==> config.mk <==
export PLATFORM = ihp-sg13g2
export DESIGN_NAME = bank_rw_ctrl_k2
export DESIGN_NICKNAME = d
export VERILOG_FILES = /design/src/rtl/bank_rw_ctrl_k2.sv
export SDC_FILE = /design/constraint.sdc
export NUM_CORES = 1
export LEC_CHECK = 0
export ABC_AREA = 1
export BUFFER_PORTS_ARGS = -buffer_cell sg13g2_buf_2
export CAP_MARGIN = 20
export CORE_AREA = 18 18 158 161
export CTS_CLUSTER_SIZE = 6
export DETAILED_ROUTE_END_ITERATION = 16
export DIE_AREA = 0 0 176 179
export PLACE_DENSITY = 0.82
export SYNTH_ARGS = -nofsm -noshare
export SYNTH_HDL_FRONTEND = slang
export SYNTH_SLANG_ARGS = --single-unit
==> constraint.sdc <==
create_clock -name clk -period 1.9 [get_ports clk]
set_clock_uncertainty 0.1 [all_clocks]
set_input_delay 0.38 -clock clk [delete_from_list [all_inputs] [get_ports clk]]
set_output_delay 0.38 -clock clk [all_outputs]
set_load 0.1 [all_outputs]
==> src/rtl/bank_rw_ctrl_k2.sv <==
// bank_rw_ctrl_k2
// ---------------------------------------------------------------------------
// Consumer end of the radix-2 address path. Each accepted bank/address pair
// is issued as a bank read command one cycle later, then delayed through a
// LAT-deep shift pipeline (LAT = RD_LAT + BF_LAT) and replayed as the in-place
// write-back command. Issued and retired operations are counted; the stage
// completes only after the final write-back of the stage has retired.
//
// Optional feature: define BANK_CONFLICT_CHK_EN to build a sticky bank
// conflict detector (BN0_idx == BN1_idx on an accepted pair). Without it,
// conflict_err is tied to 0.
//
// Ports:
//   clk, rst              clock, synchronous active-high reset
//   BN_MA_in_en           index pair valid this cycle
//   AGU_done_in           last pair of the stage already presented
//   l_in                  stage number accompanying the pair
//   BN0_idx/BN1_idx       banks of operand 0/1
//   MA0_idx/MA1_idx       in-bank addresses of operand 0/1
//   rd_en, rd_BN*, rd_MA* registered read command
//   wr_en, wr_BN*, wr_MA*, wr_l   registered write-back command
//   busy                  controller not idle
//   stage_done, stage_l   one-cycle completion pulse and its stage number
//   conflict_err          sticky bank-conflict flag
// ---------------------------------------------------------------------------
module bank_rw_ctrl_k2 #(
    parameter int unsigned MA_WIDTH   = 5,
    parameter int unsigned BANK_WIDTH = 4,
    parameter int unsigned D_WIDTH    = 4,
    parameter int unsigned RD_LAT     = 1,
    parameter int unsigned BF_LAT     = 4,
    parameter int unsigned CNT_WIDTH  = 10
) (
    input  logic                  clk,
    input  logic                  rst,
    input  logic                  BN_MA_in_en,
    input  logic                  AGU_done_in,
    input  logic [D_WIDTH-1:0]    l_in,
    input  logic [BANK_WIDTH-1:0] BN0_idx,
    input  logic [BANK_WIDTH-1:0] BN1_idx,
    input  logic [MA_WIDTH-1:0]   MA0_idx,
    input  logic [MA_WIDTH-1:0]   MA1_idx,
    output logic                  rd_en,
    output logic [BANK_WIDTH-1:0] rd_BN0,
    output logic [BANK_WIDTH-1:0] rd_BN1,
    output logic [MA_WIDTH-1:0]   rd_MA0,
    output logic [MA_WIDTH-1:0]   rd_MA1,
    output logic                  wr_en,
    output logic [BANK_WIDTH-1:0] wr_BN0,
    output logic [BANK_WIDTH-1:0] wr_BN1,
    output logic [MA_WIDTH-1:0]   wr_MA0,
    output logic [MA_WIDTH-1:0]   wr_MA1,
    output logic [D_WIDTH-1:0]    wr_l,
    output logic                  busy,
    output logic                  stage_done,
    output logic [D_WIDTH-1:0]    stage_l,
    output logic                  conflict_err
);

    localparam int unsigned LAT = RD_LAT + BF_LAT;

    // One command slot: valid bit plus the indices and stage that travel with it
    typedef struct packed {
        logic                  vld;
        logic [D_WIDTH-1:0]    l;
        logic [BANK_WIDTH-1:0] bn0;
        logic [BANK_WIDTH-1:0] bn1;
        logic [MA_WIDTH-1:0]   ma0;
        logic [MA_WIDTH-1:0]   ma1;
    } cmd_t;

    typedef enum logic [1:0] {
        IDLE  = 2'd0,
        RUN   = 2'd1,
        DRAIN = 2'd2,
        DONE  = 2'd3
    } state_t;

    state_t               state;
    state_t               next_state;
    logic                 accept_c;
    logic                 pipe_busy_c;
    logic                 drained_c;

    cmd_t                 rd_q;
    cmd_t                 pipe_q [LAT];
    logic [CNT_WIDTH-1:0] rd_cnt;
    logic [CNT_WIDTH-1:0] wr_cnt;
    logic [D_WIDTH-1:0]   last_wr_l;
    logic                 busy_q;
    logic                 stage_done_q;
    logic [D_WIDTH-1:0]   stage_l_q;

    // Any command still in flight between read issue and write-back
    always_comb begin
        pipe_busy_c = rd_q.vld;
        for (int unsigned i = 0; i < LAT; i++) begin
            pipe_busy_c = pipe_busy_c | pipe_q[i].vld;
        end
    end

    assign drained_c = !pipe_busy_c && (wr_cnt == rd_cnt);

    // State register
    always_ff @(posedge clk) begin
        if (rst) begin
            state <= IDLE;
        end else begin
            state <= next_state;
        end
    end

    // Next-state and pair acceptance
    always_comb begin
        next_state = state;
        accept_c   = 1'b0;
        case (state)
            IDLE: begin
                // A pair that arrives together with the done pulse is a
                // one-pair stage and goes straight to draining.
                if (BN_MA_in_en) begin
                    accept_c   = 1'b1;
                    next_state = AGU_done_in ? DRAIN : RUN;
                end
            end
            RUN: begin
                accept_c = BN_MA_in_en;
                if (AGU_done_in) begin
                    next_state = DRAIN;
                end
            end
            DRAIN: begin
                if (drained_c) begin
                    next_state = DONE;
                end
            end
            DONE: begin
                next_state = IDLE;
            end
            default: begin
                next_state = IDLE;
            end
        endcase
    end

    // Read command register
    always_ff @(posedge clk) begin
        if (rst) begin
            rd_q <= '0;
        end else begin
            rd_q.vld <= accept_c;
            if (accept_c) begin
                rd_q.l   <= l_in;
                rd_q.bn0 <= BN0_idx;
                rd_q.bn1 <= BN1_idx;
                rd_q.ma0 <= MA0_idx;
                rd_q.ma1 <= MA1_idx;
            end
        end
    end

    // Read-plus-butterfly delay line; the last slot is the write-back command
    always_ff @(posedge clk) begin
        if (rst) begin
            for (int unsigned i = 0; i < LAT; i++) begin
                pipe_q[i] <= '0;
            end
        end else begin
            pipe_q[0] <= rd_q;
            for (int unsigned i = 1; i < LAT; i++) begin
                pipe_q[i] <= pipe_q[i-1];
            end
        end
    end

    // Issued/retired counters; cleared when the controller returns to idle
    always_ff @(posedge clk) begin
        if (rst || (state != IDLE && next_state == IDLE)) begin
            rd_cnt <= '0;
            wr_cnt <= '0;
        end else begin
            if (rd_q.vld) begin
                rd_cnt <= rd_cnt + CNT_WIDTH'(1);
            end
            if (pipe_q[LAT-1].vld) begin
                wr_cnt <= wr_cnt + CNT_WIDTH'(1);
            end
        end
    end

    // Completion reporting: stage number taken from the last retired write
    always_ff @(posedge clk) begin
        if (rst) begin
            last_wr_l    <= '0;
            busy_q       <= 1'b0;
            stage_done_q <= 1'b0;
            stage_l_q    <= '0;
        end else begin
            if (pipe_q[LAT-1].vld) begin
                last_wr_l <= pipe_q[LAT-1].l;
            end
            busy_q       <= (next_state != IDLE);
            stage_done_q <= (next_state == DONE);
            if (next_state == DONE) begin
                stage_l_q <= last_wr_l;
            end
        end
    end

`ifdef BANK_CONFLICT_CHK_EN
    logic conflict_q;

    // Sticky until reset; the read itself is issued unchanged
    always_ff @(posedge clk) begin
        if (rst) begin
            conflict_q <= 1'b0;
        end else if (accept_c && (BN0_idx == BN1_idx)) begin
            conflict_q <= 1'b1;
        end
    end

    assign conflict_err = conflict_q;
`else
    assign conflict_err = 1'b0;
`endif

    assign rd_en      = rd_q.vld;
    assign rd_BN0     = rd_q.bn0;
    assign rd_BN1     = rd_q.bn1;
    assign rd_MA0     = rd_q.ma0;
    assign rd_MA1     = rd_q.ma1;

    assign wr_en      = pipe_q[LAT-1].vld;
    assign wr_BN0     = pipe_q[LAT-1].bn0;
    assign wr_BN1     = pipe_q[LAT-1].bn1;
    assign wr_MA0     = pipe_q[LAT-1].ma0;
    assign wr_MA1     = pipe_q[LAT-1].ma1;
    assign wr_l       = pipe_q[LAT-1].l;

    assign busy       = busy_q;
    assign stage_done = stage_done_q;
    assign stage_l    = stage_l_q;

endmodule

==> impl_metrics.tcl <==
set metrics [dict create \
    synth_top_area_cell "dfrbpq_1" \
    hp-class "in2reg" \
    reg2reg_depth 8 \
    cts_htree_levels 5 \
    wl_per_cell_um 18.2 \
    seq_power_share_pct 55.4 \
    wirelength_mm 15.3 \
    ys_seq_area_share_pct 71.9 \
    routabilityCongestion 0.539 \
    ir_drop_mv 9.87 \
    p_sw_mw 1.47 \
    cp-start-kind "flop" \
    postCtsHoldBufs 0 \
    syn_inst 575 \
    placed_area_um2 13200 \
    dieWidth_um 176 \
    swShare_pct 16.2 \
    clockBufferDepth 3 \
    drv_fanout 1 \
    ys_ff_latch 170 \
    grt_pass1_vias 4252 \
    synth.area.top_cells "dfrbpq_1 72%, nor2b_1 7.4%, buf_1 3.7%, inv_1 3.4%, nand2_1 2.9%" \
    p_total_mw 9.10 \
    rsz0062_at_grt "no" \
    yosys.cell_types.count 25 \
    wl_metal2_mm 8.86 \
    grt_util_all_layers_pct 7.14 \
    cp_max_fo 8 \
    cts_tree "done" \
    path_class "reg2reg" \
    ant_nets 0 \
    cts.sinks 170 \
    final_nets 860 \
    dr_wl_metal4_um 100 \
    antenna_found_initial 0 \
    drc 0 \
    min_period_ns 1.39 \
    clk_latency_ns 0.36 \
    finalCritPeriodShare_pct 73.1 \
    clk_pin_slew_worst_paths_ns 0.03 \
    num_io_pins 75 \
    outcome "finished with violations" \
    well_tap_count 0 \
    slew-limit-headroom_pct 85.5 \
    mostFrequentLayoutCells "170 x dfrbpq_1, 170 x tiehi, 95 x nor2b_1" \
    dp_hpwl_mm 11.0 \
    firstDrtPassIters 4 \
    syn_area_per_cell_um2 20.1 \
    ctsResizeCount 0 \
    portBuffers 73 \
    start_util_pct 59.3 \
    clkPwrFrac_pct 39.7 \
    setup_violations 0 \
    drive_gt1_share_pct 15.8 \
    combinationalPowerShare_pct 4.8 \
    row_count 37 \
    synthToLayoutAreaGrowth_pct 27.6 \
    cts_buffers 49 \
    final.setup.tns_ns 0 \
    die_y_um 179 \
    first_iter_violations 165 \
    cap_violations 0 \
    grt_max_degree 17 \
    p_leak_nw 407 \
    holdPathStages 3 \
    violations "max-fanout violations" \
    num_vias 3857 \
    post-cts-setup-buffers 0 \
    dieArea_um2 31500 \
    synth_top_area_share_pct 71.9 \
    cp.required_ns 2.04 \
    internal-power_mw 7.63 \
    via_per_inst 4.58 \
    ys_warn_count 2 \
    overflow 0 \
    syn_area_um2 11600 \
    fmax_ghz 0.720 \
    final_area_um2 14800 \
    cts-root-buf "buf_8" \
    fillers 759 \
    hold_viol_final 0 \
    powerDensity_nw_per_um2 616 \
    cp-end-kind "flop" \
    wl_metal3_mm 6.38 \
    n_antenna_cell 0 \
    core_um2 19500 \
    arrival_ns 1.53 \
    grt_pass1_wl_mm 25.8 \
    hold_ws_ns 0.0902 \
    worstMarginPinSlew_ns 0.363 \
    drv_slew 0 \
]
[cell usage after synthesis]
cell type,n
and2_1,2
o21ai_1,8
inv_2,2
inv_1,73
tielo,1
nor2b_1,95
nor3_2,3
nor2_1,36
xnor2_1,3
nand4_1,2
a22oi_1,25
a21oi_1,8
nand2_1,46
nand3_1,7
dfrbpq_1,170
nand3b_1,2
buf_4,1
buf_1,59
nor3_1,14
nor2_2,2
nor2b_2,1
nand2b_1,11
buf_2,2
nand2_2,1
tiehi,1
[stage by stage]
| stage | utilization (%) | cells | setup WS [ns] |
|---|---|---|---|
| 6_report | 75.6 | 842 | 0.510 |
| 3_3_place_gp | 67.7 | 783 | 0.482 |
| 3_5_place_dp | 67.7 | 783 | 0.433 |
| 5_1_grt | 75.6 | 842 | 0.266 |
| 4_1_cts | 75.6 | 842 | 0.430 |
| 2_1_floorplan | - | 744 | 0.451 |
[sequential cells by signal, summed over array words and instances, names as in the netlist]
| signal | flops |
|---|---|
| pipe_q | 115 |
| rd_cnt | 10 |
| wr_cnt | 10 |
| rd_MA0 | 5 |
| rd_MA1 | 5 |
| last_wr_l | 4 |
| rd_BN0 | 4 |
| rd_BN1 | 4 |
| rd_q | 4 |
| stage_l | 4 |
| state | 2 |
| busy | 1 |
| rd_en | 1 |
| stage_done | 1 |
[final cells by class]
cell class                 instances  area [µm²]  area share, %
tie                              171        1240           8.40
timing repair buffer             101         869           5.88
multi-input combinational        266        2370           16.0
clock inverter                    10        54.4          0.368
inverter                          75         412           2.79
clock buffer                      49        1500           10.2
sequential                       170        8330           56.4
[worst max-delay path, stage by stage (launching register included)]
cell and delay, ns:
dfrbpq_1 0.19, inv_1 0.04, nor2_1 0.12, nand4_1 0.13, nor2_1 0.11, nand3_1 0.34
nand2b_1 0.11, nand2_1 0.06, nor2_1 0.06
[routing by layer]
layer	GRT usage, %	share of wire, %
Metal2	18.7	58
Metal3	10.8	42
Metal4	0	0.65
Metal5	0	0
[power by group through the flow]
stage | registers (mW) | clock network, mW | logic (mW)
after global routing | 5.05 | 3.83 | 0.477
after global placement | 5.08 | 0 | 0.423
after detailed placement | 5.08 | 0 | 0.431
after CTS | 5.04 | 3.67 | 0.435
final | 5.04 | 3.62 | 0.440
after floorplan | 5.11 | 0 | 0.315
[worst paths after layout]
| check | startpoint | endpoint | slack (ns) |
|---|---|---|---|
| worst max-delay path | state[1]$_SDFF_PP0_ | stage_l[2]$_SDFFE_PP0P_ | 0.51 |
| worst min-delay path | MA0_idx[1] | rd_MA0[1]$_SDFFE_PP0P_ | 0.09 |
| worst max register to register | state[1]$_SDFF_PP0_ | stage_l[2]$_SDFFE_PP0P_ | 0.51 |
| worst min register to register | pipe_q[0][19]$_SDFF_PP0_ | pipe_q[0][42]$_SDFF_PP0_ | 0.15 |
[cells by family after synthesis]
kind of cell	after synthesis	share of synthesized area [%]
buffers and inverters	137	7.54
xor gates and xnor gates	3	0.376
other	2	0.125
DFF	170	71.9
and+or+nand+nor	222	16.5
AOI/OAI and AO/OA	41	3.59
(Power assumes the default switching activity.)
